<file path="config.mk">
export PLATFORM = asap7
export DESIGN_NAME = serial_add8_flat
export DESIGN_NICKNAME = d
export VERILOG_FILES = /design/src/rtl/serial_add8_pkg.sv /design/src/rtl/serial_add8_if.sv /design/src/rtl/serial_add8_full_adder1.sv /design/src/rtl/serial_add8.sv /design/src/flat_wrapper.sv
export SDC_FILE = /design/constraint.sdc
export NUM_CORES = 1
export LEC_CHECK = 0
export BUFFER_PORTS_ARGS = -buffer_cell BUFx2_ASAP7_75t_R
export CORE_ASPECT_RATIO = 1.1
export CORE_MARGIN = 1.2
export CORE_UTILIZATION = 35
export CORNER = TC
export DETAILED_ROUTE_END_ITERATION = 7
export GPL_TIMING_DRIVEN = 0
export PLACE_DENSITY_LB_ADDON = 0.12
export SYNTH_ARGS = -nofsm -noshare
export SYNTH_HDL_FRONTEND = slang
export SYNTH_HIERARCHICAL = 1
export SYNTH_MINIMUM_KEEP_SIZE = 0
export SYNTH_SLANG_ARGS = --single-unit
</file>
<file path="constraint.sdc">
# times in ps, capacitances in fF
create_clock -name clk -period 250 [get_ports clk]
set_clock_uncertainty 20 [all_clocks]
set_input_delay 12.5 -clock clk [delete_from_list [all_inputs] [get_ports clk]]
set_output_delay 12.5 -clock clk [all_outputs]
set_load 0.5 [all_outputs]
</file>
<file path="src/rtl/serial_add8_pkg.sv">
// Shared types and helpers for the bit-serial adder/subtractor.
package serial_add_pkg;

    typedef enum logic [1:0] {
        IDLE,
        SHIFT,
        DONE
    } state_t;

    localparam int unsigned W_DEF = 8;

    function automatic int unsigned clog2(input int unsigned n);
        int unsigned r;
        r = 0;
        while ((32'd1 << r) < n) r++;
        return (r == 0) ? 1 : r;
    endfunction

endpackage

</file>
<file path="src/rtl/serial_add8_if.sv">
// Start/busy/done handshake plus operand and result buses for serial_add8.
interface serial_add8_if
    import serial_add_pkg::*;
#(
    parameter int unsigned W = W_DEF
) ();

    logic         start;
    logic         sub;
    logic [W-1:0] a;
    logic [W-1:0] b;
    logic         busy;
    logic         done;
    logic [W-1:0] s;
    logic         cout;
    logic         ovf;

    modport master (
        output start, sub, a, b,
        input  busy, done, s, cout, ovf
    );

    modport slave (
        input  start, sub, a, b,
        output busy, done, s, cout, ovf
    );

endinterface

</file>
<file path="src/rtl/serial_add8_full_adder1.sv">
// One-bit full adder used as the serial bit slice.
module full_adder1 (
    input  logic x,
    input  logic y,
    input  logic ci,
    output logic sum,
    output logic co
);

    assign sum = x ^ y ^ ci;
    assign co  = (x & y) | (x & ci) | (y & ci);

endmodule

</file>
<file path="src/rtl/serial_add8.sv">
// Bit-serial two's-complement add/subtract, LSB first, one bit per clock.
module serial_add8
    import serial_add_pkg::*;
#(
    parameter int unsigned W = W_DEF
) (
    input  logic           clk,
    input  logic           reset,
    serial_add8_if.slave   bus
);

    localparam int unsigned CW = clog2(W);

    state_t        state;
    logic [W-1:0]  a_sh;
    logic [W-1:0]  b_sh;
    logic          carry;
    logic [CW-1:0] cnt;
    logic          sbit;
    logic          nc;

    full_adder1 u_fa (
        .x   (a_sh[0]),
        .y   (b_sh[0]),
        .ci  (carry),
        .sum (sbit),
        .co  (nc)
    );

    always_ff @(posedge clk) begin
        if (reset) begin
            state    <= IDLE;
            bus.busy <= 1'b0;
            bus.done <= 1'b0;
            bus.s    <= '0;
            bus.cout <= 1'b0;
            bus.ovf  <= 1'b0;
            carry    <= 1'b0;
            cnt      <= '0;
            a_sh     <= '0;
            b_sh     <= '0;
        end else begin
            case (state)
                IDLE: begin
                    bus.done <= 1'b0;
                    if (bus.start) begin
                        // Subtraction is a + ~b + 1: invert b and seed the carry.
                        a_sh     <= bus.a;
                        b_sh     <= bus.sub ? ~bus.b : bus.b;
                        carry    <= bus.sub;
                        cnt      <= '0;
                        bus.cout <= 1'b0;
                        bus.ovf  <= 1'b0;
                        bus.busy <= 1'b1;
                        state    <= SHIFT;
                    end
                end
                SHIFT: begin
                    bus.s <= {sbit, bus.s[W-1:1]};
                    a_sh  <= a_sh >> 1;
                    b_sh  <= b_sh >> 1;
                    carry <= nc;
                    cnt   <= cnt + 1'b1;
                    if (cnt == CW'(W - 1)) begin
                        bus.ovf  <= carry ^ nc;
                        bus.cout <= nc;
                        bus.busy <= 1'b0;
                        bus.done <= 1'b1;
                        state    <= DONE;
                    end
                end
                DONE: begin
                    bus.done <= 1'b0;
                    state    <= IDLE;
                end
                default: begin
                    bus.busy <= 1'b0;
                    bus.done <= 1'b0;
                    state    <= IDLE;
                end
            endcase
        end
    end

endmodule

</file>
<file path="src/flat_wrapper.sv">
// flat-port wrapper written by rule: the top's interface ports become plain ports
module serial_add8_flat import serial_add_pkg::*;
#(
    parameter int unsigned W = W_DEF
)
  (clk, reset, bus_start, bus_sub, bus_a, bus_b, bus_busy, bus_done, bus_s, bus_cout, bus_ovf);
  serial_add8_if #(.W(W)) bus_i ();
  input  logic clk;
  input  logic reset;
  input wire logic [$bits(bus_i.start)-1:0] bus_start;
  input wire logic [$bits(bus_i.sub)-1:0] bus_sub;
  input wire logic [$bits(bus_i.a)-1:0] bus_a;
  input wire logic [$bits(bus_i.b)-1:0] bus_b;
  output wire logic [$bits(bus_i.busy)-1:0] bus_busy;
  output wire logic [$bits(bus_i.done)-1:0] bus_done;
  output wire logic [$bits(bus_i.s)-1:0] bus_s;
  output wire logic [$bits(bus_i.cout)-1:0] bus_cout;
  output wire logic [$bits(bus_i.ovf)-1:0] bus_ovf;
  assign bus_i.start = bus_start;
  assign bus_i.sub = bus_sub;
  assign bus_i.a = bus_a;
  assign bus_i.b = bus_b;
  assign bus_busy = bus_i.busy;
  assign bus_done = bus_i.done;
  assign bus_s = bus_i.s;
  assign bus_cout = bus_i.cout;
  assign bus_ovf = bus_i.ovf;
  serial_add8 #(.W(W)) u_core (.clk(clk), .reset(reset), .bus(bus_i));
endmodule
</file>
==> results.md, run 1 <==
* H-tree depth at 2
* I/O pin count at 32
* GR Overflow Total at 0
* Worst-case register-to-register setup slack at about 5 ps
* Filler cells at 366
* Delay of the slowest cell on the worst path at between 50 and 60 ps
* Seq/Total Area, Yosys at 0.409
* Tmin final at ~250 ps
* Total number of vias at around 1700
* TritonCTS clock tree: built
* Fin util at 0.481
* Relative area change from synthesis to final layout at 30.9%
* Quantity of I/O buffers inserted on ports at 29
* List of cells traversed by the critical path: INVx1 > FAx1 > INVx3 > INVx1 > OR3x1 > OA211x2 > AOI211x1
* Cell depth of the worst min-delay path at 5
* Timing-limited maximum frequency at between 4000 and 5000 MHz
* Cell at the root of the clock tree: BUFx2_ASAP7_75t_R
* Worst-case reg-to-reg path depth at 7
* Largest net degree at the start of global routing at 11
* Clock network latency to the later pin of the worst-skew pair at approximately 51 ps
* Routability congestion estimate at approximately 0.52
* Most instantiated library cell after synthesis: DFFHQNx1_ASAP7_75t_R
* Maximum vdd ir drop at approximately 2400 uV
* Number of distinct library cells after synthesis at 32
* Number of optimization iterations in the first detailed-route pass at 3
* Design Area, Final at around 32 um2
* Share of final-layout standard cells stronger than drive strength 1 at 0.577
* Share of total power in sequential cells at 0.515
* Crit Path Category: flip-flop to flip-flop
* Largest buffer count on any clock path at 2
* Number of nets at the end of the flow at 266
* Commonest cells in the netlist: 34 x DFFHQNx1_ASAP7_75t_R, 27 x INVx1_ASAP7_75t_R, 12 x OA21x2_ASAP7_75t_R
* Share of synthesized flip-flops with an asynchronous set or reset at 0
* Cell types occupying the most area after synthesis: DFFHQNx1_ASAP7_75t_R 41%, AOI221x1_ASAP7_75t_R 6.7%, XOR2x2_ASAP7_75t_R 5.3%, AO222x2_ASAP7_75t_R 5.1%, OA21x2_ASAP7_75t_R 5.1%
* Number of buffers and inverters on the critical path at 3
* Vias per cell at 5.61
* Final Total Pwr at roughly 0.35 mW
* Combinational share of power at 0.251
* Ys flop type: DFFHQNx1_ASAP7_75t_R
* Final Hold Viols at 0
* Largest delay share family, worst path: flip-flops
* Final Slew Violations at 0
* Drc violations at 0
* Setup repair after global routing missed its margin: true
* Worst-path fanout max at 2
* Die boundary height at roughly 11 um
* Number of max-capacitance violations reported at 0
* Nature of the critical path endpoint: flip-flop
* Row Count at 31
* Switching part of the total power at 0.277
* Die Width at around 10 um
* Area after detailed placement at between 20 and 30 um2
* Total Wirelength at 454 um
* Total of flip-flops plus latches after synthesis at 34
* Clock Power Share at 0.235
* First-pass GRT wire length at just under 800 um
* Syn nets at between 150 and 200
* Internal power at 0.255 mW
* Max_slew headroom at 0.788
* Total die area at 115 um2
* Instance count on the critical path at 7
* Fraction of synthesized cell area taken by the top area cell type at 0.409
* Post-route ant nets at 0
* Post-Synthesis Cell Area at about 24 um2
* Sw power at slightly below 0.1 mW
* Dpl hpwl at 342 um
* Clock-pin slew reported for the worst setup and hold paths after clock tree synthesis at 29 ps
* Num CTS Buffers at 5
* Pwr/cell area at around 11000 nW/um2
* Floorplan core area at between 60 and 70 um2
* Via count of the first global-routing pass at 1744
* Final critical-path share of the clock period at 0.980
* Critical Path Start Type: flip-flop
* Number of sinks handled by clock tree synthesis at 34
* Leakage power total at ~27 nW
* Initial Util at 0.367
* Global-route usage over all layers at 0.0523
* Worst slew pin tran at about 68 ps
* Final antenna diode count at 0
* Cell type with the highest occurrence count on the critical path: INVx1_ASAP7_75t_R
* Cells after Synth at 169
* Synth warnings at 34
* DR WL/cell at between 1 and 1.5 um
* Critical-path cell with the highest stage delay: DFFHQNx1_ASAP7_75t_R
* Result of the run: finished, final reports clean
* Starting DRT DRC Count at 20
* CP Data Arrival Time at ~260 ps
* Setup violators final at 0
* Min-delay worst type: input port to flip-flop
* Worst endpoint required time at between 200 and 300 ps
* Area leader, netlist: DFFHQNx1_ASAP7_75t_R
* Post-synthesis average cell area at ~0.14 um2
## per-layer routing
layer	vias up	part of all wire	routed length (um)	GRT usage
M6	0	0	0	0
M2	910	0.37	169	0.0999
M5	0	0.040	18	0.0201
M3	71	0.51	232	0.111
M7	-	0	0	0
M4	21	0.073	33	0.0217
M1	727	-	-	-
## kinds of logic after synthesis
logic type	Yosys count	share of synthesized area
AND/OR/NAND/NOR	29	0.119
XOR/XNOR	9	0.0596
flip-flops	34	0.409
adder cells (fa/ha/maj)	1	0.00843
buffers and inverters	43	0.116
AO/OA/AOI/OAI	53	0.288
## worst min-delay path: stages
cell	delay (ps)
BUFx2_ASAP7_75t_R	15
BUFx2_ASAP7_75t_R	17
BUFx2_ASAP7_75t_R	17
NAND2x1_ASAP7_75t_R	11
AOI221x1_ASAP7_75t_R	15
## path summary, 6_finish.rpt
check | startpoint | end
min reg2reg | u_core/a_sh[1] | u_core/a_sh[1]
max reg2reg | u_core/a_sh[0] | u_core/carry
min | bus_a[2] | u_core/a_sh[2]
max | u_core/a_sh[0] | u_core/carry
## metrics by stage
stage,cells,setup TNS [ps],hold slack (ps),setup slack [ps]
after floorplan,169,0,5.83,10.2
after global placement,260,0,18.1,3.43
after detailed placement,260,0,17.4,2.32
after CTS,304,0,0.103,0.278
after global routing,308,-5.34,0.896,-5.34
final,308,0,2.12,4.93
## cells in the final DEF, fill, tap and decap left out, types with 7 or more instances in the layout
| cell type | count |
|---|---|
| INVx1_ASAP7_75t_R | 27 |
| OA211x2_ASAP7_75t_R | 9 |
| NAND2x1_ASAP7_75t_R | 7 |
| DFFHQNx1_ASAP7_75t_R | 33 |
| OA21x2_ASAP7_75t_R | 12 |
| BUFx2_ASAP7_75t_R | 75 |
| AO222x2_ASAP7_75t_R | 7 |
| XOR2x2_ASAP7_75t_R | 8 |
| AOI221x1_ASAP7_75t_R | 8 |
| AO21x1_ASAP7_75t_R | 9 |
## area by class of cell
cell class,count,area [um2],share of cell area
plain buffers,11,1.27,0.0400
well taps,62,1.81,0.0570
inverters,32,1.55,0.0487
multi-input cells,92,11.5,0.362
flip-flops and latches,34,9.93,0.313
repair buffers,69,5.09,0.160
clock inverters,1,0.0729,0.00230
clock buffers,7,0.510,0.0161
## flip-flops by register name, indices dropped and copies added, names as in the netlist
register         count
u_core/a_sh          8
u_core/bus.s         8
u_core/bus.busy      1
u_core/carry         1
u_core/bus.cout      1
u_core/b_sh          8
u_core/cnt           3
u_core/bus.ovf       1
u_core/bus.done      1
u_core/state         2
## what timing repair did
action / 4_1_cts / 5_1_grt
pin swaps: 0 / 0
setup endpoints to repair: 1 / 4
hold buffers: 35 / 1
setup buffers: 1 / 3
hold endpoints to repair: 24 / 1
gates resized for setup: 0 / 1
## power by group through the flow
| stage | clock, mW | sequential [mW] | combinational [mW] |
|---|---|---|---|
| 3_3_place_gp | 0 | 0.189 | 0.0755 |
| 6_report | 0.0829 | 0.182 | 0.0885 |
| 3_5_place_dp | 0 | 0.189 | 0.0765 |
| 4_1_cts | 0.0858 | 0.182 | 0.0868 |
| 2_1_floorplan | 0 | 0.188 | 0.0611 |
| 5_1_grt | 0.0898 | 0.182 | 0.0936 |
No activity file was read; power rests on OpenSTA's default activity.
==> run 2, diff against run 1 <==
Settings changed: CELL_PAD_IN_SITES_DETAIL_PLACEMENT from default to 0, CELL_PAD_IN_SITES_GLOBAL_PLACEMENT from default to 2, CORE_UTILIZATION 35 to 34.
==> results.md, run 2 (synthesis gave the netlist of run 1 again) <==
* Row Count at 32 (+3.2%)
* CP Data Arrival Time at 260 ps (-2 ps)
* Quantity of I/O buffers inserted on ports at 29 (unchanged)
* Beginning of the worst hold path: bus_a[3]
* Commonest non-fill, non-tap cell in the layout: BUFx2_ASAP7_75t_R
* Setup repair after global routing missed its margin: true
* Largest buffer count on any clock path at 2 (unchanged)
* Cell depth of the worst min-delay path at 5 (unchanged)
* Setup violators final at 0 (unchanged)
* Number of sinks handled by clock tree synthesis at 34 (unchanged)
* Dpl hpwl at 341 um (-0.26%)
* Worst reg2reg path endpoint: u_core/carry
* Number of optimization iterations in the first detailed-route pass at 2 (-1)
* Final Hold Viols at 0 (unchanged)
* Num CTS Buffers at 5 (unchanged)
* Timing-limited maximum frequency at 4170 MHz (+2.1%)
* Result of the run: finished, final reports clean
* Relative area change from synthesis to final layout at 31.0% (about the same)
* Internal power at 0.254 mW (-0.39%)
* TritonCTS clock tree: built
* Routability congestion estimate at 0.512 (-1.7%)
* Hold WS at 3.16 ps (+1.04 ps)
* GR Overflow Total at 0 (unchanged)
* Area after detailed placement at 28.2 um2 (+0.21%)
* Share of final-layout standard cells stronger than drive strength 1 at 0.580 (+0.00236)
* Clock Power Share at 0.228 (-0.007)
* Maximum vdd ir drop at 2940 uV (+22%)
* List of cells traversed by the critical path: INVx2 > FAx1 > INVx3 > INVx1 > OR3x1 > OA211x2 > AOI211x1
* Floorplan core area at 69.1 um2 (+4.6%)
* Clock network latency to the later pin of the worst-skew pair at 51 ps (about the same)
* DR WL/cell at 1.52 um (+3.0%)
* Drc violations at 0 (unchanged)
* Final Slew Violations at 0 (unchanged)
* Critical-path cell with the highest stage delay: DFFHQNx1_ASAP7_75t_R
* Final antenna diode count at 0 (unchanged)
* Vias per cell at 5.61 (about the same)
* DP Worst Slack at 2.60 ps (+0.276 ps)
* First-pass GRT wire length at 783 um (+1.2%)
* Number of nets at the end of the flow at 266 (unchanged)
* Hold endpoint: u_core/a_sh[3]
* I/O pin count at 32 (unchanged)
* Largest delay share family, worst path: flip-flops
* Post-route ant nets at 0 (unchanged)
* Min-delay worst type: input port to flip-flop
* Initial Util at 0.351 (-0.0163)
* Combinational share of power at 0.255 (+0.004)
* Cell count after placement at 262 (+0.77%)
* Via count of the first global-routing pass at 1798 (+3.1%)
* Nature of the critical path endpoint: flip-flop
* Final instance count without filler cells at 309 (+0.32%)
* Final Total Pwr at 0.351 mW (-0.59%)
* Number of max-capacitance violations reported at 0 (unchanged)
* Fin util at 0.459 (-0.0211)
* Leakage power total at 26.7 nW (+0.16%)
* Total Negative Setup Slacks at 0 ps (unchanged)
* Switching part of the total power at 0.276 (-0.00144)
* Worst-case setup margin in the final layout at 10.0 ps (+5.11 ps)
* Critical Path Start Type: flip-flop
* Die boundary height at 11.3 um (+1.1%)
* Largest net degree at the start of global routing at 11 (unchanged)
* Final critical-path share of the clock period at 0.960 (-0.0204)
* Delay of the slowest cell on the worst path at 63 ps (+6 ps)
* Total Wirelength at 469 um (+3.3%)
* Cell at the root of the clock tree: BUFx2_ASAP7_75t_R
* Most frequent cells in the layout: 74 x BUFx2_ASAP7_75t_R, 33 x DFFHQNx1_ASAP7_75t_R, 26 x INVx1_ASAP7_75t_R, 12 x OA21x2_ASAP7_75t_R
* Total number of vias at 1733 (+0.23%)
* Crit Path Category: flip-flop to flip-flop
* Starting DRT DRC Count at 34 (+70%)
* Global-route usage over all layers at 0.0515 (-0.000741)
* Number of buffers and inverters on the critical path at 3 (unchanged)
* H-tree depth at 2 (unchanged)
* Top flop regs: u_core/a_sh x8, u_core/b_sh x8, u_core/bus.s x8
* Max_slew headroom at 0.795 (+0.00689)
* Worst-path fanout max at 2 (unchanged)
* Sw power at 0.0968 mW (-1.1%)
* Tmin final at 240 ps (-5.11 ps)
* Reg2reg start: u_core/carry
* Worst-case reg-to-reg path depth at 7 (unchanged)
* Die Width at 10.4 um (+1.1%)
* Filler cells at 394 (+7.7%)
* Pwr/cell area at 11100 nW/um2 (-0.64%)
* Total die area at 118 um2 (+2.3%)
* Worst slew pin tran at 65.6 ps (-2.20 ps)
* Worst-case register-to-register setup slack at 10 ps (+5 ps)
* Design Area, Final at 31.7 um2 (about the same)
* Clock-pin slew reported for the worst setup and hold paths after clock tree synthesis at 31 ps (+2 ps)
* Worst endpoint required time at 270 ps (+3 ps)
* Share of total power in sequential cells at 0.517 (+0.002)
==> run 2: how the worst max path moves through the flow <==
stage / startpoint / to / slack (ps) / cells after the start
final: u_core/carry / u_core/carry / 10 / 7
after global routing: u_core/a_sh[0] / u_core/carry / -1 / 7
after CTS: u_core/a_sh[0] / u_core/carry / 1 / 7
after detailed placement: u_core/state[0] / u_core/cnt[2] / 3 / 6
after global placement: u_core/carry / u_core/carry / 3 / 7
after floorplan: u_core/carry / u_core/carry / 10 / 7
==> run 2: area by class of cell <==
| class | instances | area (um2) | share of cell area |
|---|---|---|---|
| Multi-Input combinational cell | 92 | 11.5 | 0.362 |
| Clock buffer | 7 | 0.510 | 0.0161 |
| Sequential cell | 34 | 9.93 | 0.313 |
| Buffer | 11 | 1.27 | 0.0400 |
| Inverter | 32 | 1.56 | 0.0492 |
| Tap cell | 64 | 1.87 | 0.0588 |
| Timing Repair Buffer | 69 | 5.10 | 0.161 |
==> run 2: timing repair <==
item	CTS	global route
setup buffers	0	5
hold buffers	34	1
hold endpoints to repair	23	1
endpoints found under the setup margin	0	5
resized for setup	0	2
==> run 2: tightest hold or removal path: cells and delay by family <==
kind	cells	cell delay, ps
buffers and inverters	3	49
AO/OA/AOI/OAI	1	15
AND/OR/NAND/NOR	1	12
==> run 2: power by group through the flow <==
stage / Combinational (mW) / Clock (mW) / Sequential (mW)
floorplan: 0.0611 / 0 / 0.188
detailed placement: 0.0765 / 0 / 0.189
global placement: 0.0758 / 0 / 0.189
global route: 0.0945 / 0.0870 / 0.182
finish: 0.0894 / 0.0800 / 0.181
CTS: 0.0859 / 0.0811 / 0.182
==> run 2: layer usage <==
metal | share of wire | wire, um | track usage
M2 | 0.42 | 195 | 0.109
M6 | 0 | 0 | 0
M3 | 0.49 | 231 | 0.104
M5 | 0.026 | 12 | 0.0154
M7 | 0 | 0 | 0
M4 | 0.064 | 30 | 0.0211
==> run 3, diff against run 2 <==
Settings changed: CORE_UTILIZATION 34 to 35.
Clock period 250 ps to 290 ps, I/O delays scaled along.
==> results.md, run 3 (synthesis gave the netlist of run 1 again) <==
* Buffer count from post-CTS setup fixing at 0 (unchanged)
* Initial Util at 0.367 (+0.0163)
* Worst-case setup margin in the final layout at 36.5 ps (+26.5 ps)
* Number of max-capacitance violations reported at 0 (unchanged)
* DP Worst Slack at 41.1 ps (+38.5 ps)
* Design Area, Final at 30.9 um2 (-2.6%)
* Via count of the first global-routing pass at 1819 (+1.2%)
* Global-route usage over all layers at 0.0548 (+0.00327)
* Relative area change from synthesis to final layout at 27.6%
* Final Hold Viols at 0 (unchanged)
* Dpl hpwl at 357 um (+4.7%)
* Number of sinks handled by clock tree synthesis at 34 (unchanged)
* Total Wirelength at 484 um (+3.2%)
* Routability congestion estimate at 0.511 (-0.25%)
* Row Count at 31 (-3.1%)
* Number of optimization iterations in the first detailed-route pass at 2 (unchanged)
* Share of final-layout standard cells stronger than drive strength 1 at 0.555 (-0.0245)
* TritonCTS clock tree: built
* Critical Path Start Type: flip-flop
* Fin util at 0.468 (+0.00895)
* Cell at the root of the clock tree: BUFx2_ASAP7_75t_R
* Routed length on M2 at 186 um (-4.6%)
* Floorplan core area at 66.0 um2 (-4.4%)
* Leakage power total at 25.7 nW (-3.8%)
* H-tree depth at 2 (unchanged)
* Total die area at 115 um2 (-2.2%)
* Max_slew headroom at 0.762 (-0.0334)
* I/O pin count at 32 (unchanged)
* Timing-limited maximum frequency at 3940 MHz (-5.3%)
* Tmin final at 253 ps (+13.5 ps)
* Worst slew pin tran at 76.2 ps (+10.7 ps)
* GR Overflow Total at 0 (unchanged)
* Total number of vias at 1718 (-0.87%)
* Top flop regs: u_core/a_sh x8, u_core/b_sh x8, u_core/bus.s x8
* Clock network latency to the later pin of the worst-skew pair at 51 ps (about the same)
* Vias per cell at 5.77 (+2.8%)
* Setup repair after global routing missed its margin: false
* Final antenna diode count at 0 (unchanged)
* Worst endpoint required time at 314 ps (+44 ps)
* DR WL/cell at 1.62 um (+7.0%)
* Setup violators final at 0 (unchanged)
* Total Negative Setup Slacks at 0 ps (unchanged)
* Starting DRT DRC Count at 34 (unchanged)
* Filler cells at 360 (-8.6%)
* Final critical-path share of the clock period at 0.874 (-0.0857)
* Area after detailed placement at 28.1 um2 (-0.21%)
* Crit Path Category: flip-flop to flip-flop
* Post-route ant nets at 0 (unchanged)
* Min-delay worst type: input port to flip-flop
* Cell count after placement at 260 (-0.76%)
* Commonest non-fill, non-tap cell in the layout: BUFx2_ASAP7_75t_R
* Most frequent cells in the layout: 70 x BUFx2_ASAP7_75t_R, 34 x DFFHQNx1_ASAP7_75t_R, 27 x INVx1_ASAP7_75t_R, 12 x OA21x2_ASAP7_75t_R
* Largest buffer count on any clock path at 2 (unchanged)
* Worst-case register-to-register setup slack at 37 ps (+26 ps)
* Quantity of I/O buffers inserted on ports at 29 (unchanged)
* Largest net degree at the start of global routing at 11 (unchanged)
* Drc violations at 0 (unchanged)
* Worst-path fanout max at 10 (+8)
* Die Width at 10.3 um (-1.1%)
* First-pass GRT wire length at 808 um (+3.2%)
* Clock-pin slew reported for the worst setup and hold paths after clock tree synthesis at 31 ps (about the same)
* Nature of the critical path endpoint: flip-flop
* Length of routed M4 wiring at 28 um (-6.7%)
* Maximum vdd ir drop at 1710 uV (-42%)
* Pwr/cell area at 9660 nW/um2 (-13%)
* Final Slew Violations at 0 (unchanged)
* Num CTS Buffers at 5 (unchanged)
* Die boundary height at 11.1 um (-1.1%)
* Final instance count without filler cells at 298 (-3.6%)
* CP Data Arrival Time at 277 ps (+17 ps)
* Result of the run: finished, final reports clean
* Detail Route M3 WL at 252 um (+9.1%)
* Number of nets at the end of the flow at 257 (-3.4%)
-- run 3: changes by cell type in the layout (fill, tap and decap cells not counted) --
cell,previous run,this run
INVx1_ASAP7_75t_R,26,27
DFFHQNx2_ASAP7_75t_R,1,0
INVx2_ASAP7_75t_R,2,1
BUFx2_ASAP7_75t_R,74,70
DFFHQNx1_ASAP7_75t_R,33,34
BUFx3_ASAP7_75t_R,7,2
-- run 3: critical path, cell delays in order (launching register included) --
cell,delay [ps]
DFFHQNx1_ASAP7_75t_R,84
INVx3_ASAP7_75t_R,20
BUFx6f_ASAP7_75t_R,24
NAND2x2_ASAP7_75t_R,11
BUFx6f_ASAP7_75t_R,22
OA21x2_ASAP7_75t_R,27
AOI221x1_ASAP7_75t_R,14
BUFx2_ASAP7_75t_R,20
-- run 3: area by class of cell --
type / instances / area, um2 / area share
inverters: 32 / 1.55 / 0.0500
repair buffers: 60 / 4.37 / 0.142
well taps: 62 / 1.81 / 0.0585
clock buffers: 7 / 0.510 / 0.0165
flip-flops and latches: 34 / 9.91 / 0.321
plain buffers: 11 / 1.27 / 0.0410
multi-input cells: 92 / 11.5 / 0.372
-- run 3: worst paths after layout --
kind	start	end	cells after the start
min	bus_a[3]	u_core/a_sh[3]	5
min reg2reg	u_core/a_sh[5]	u_core/a_sh[5]	1
max reg2reg	u_core/state[0]	u_core/a_sh[1]	7
max	u_core/state[0]	u_core/a_sh[1]	7
-- run 3: report_power, final --
group / internal [mW] / switching (mW)
sequential: 0.151 / 0.00584
clock: 0.0244 / 0.0439
combinational: 0.0406 / 0.0326
total: 0.216 / 0.0824
-- run 3: metal layers --
metal | up-vias | GRT usage | share of wire
M1 | 708 | - | -
M2 | 926 | 0.105 | 0.38
M3 | 64 | 0.122 | 0.52
M4 | 20 | 0.0203 | 0.058
M5 | 0 | 0.0175 | 0.035
M6 | 0 | 0 | 0
M7 | - | 0 | 0
-- run 3: repair_timing --
action                                 CTS  global route
gates resized for setup                  0             0
endpoints found under the hold margin   23             1
hold buffers                            30             1
-- run 3: metrics by stage --
step / hold slack (ps) / total power [mW]
finish: 3.39 / 0.299
global route: 4.77 / 0.308
CTS: 2.16 / 0.299
detailed placement: 19.3 / 0.229
global placement: 19.2 / 0.228
floorplan: 7.83 / 0.215
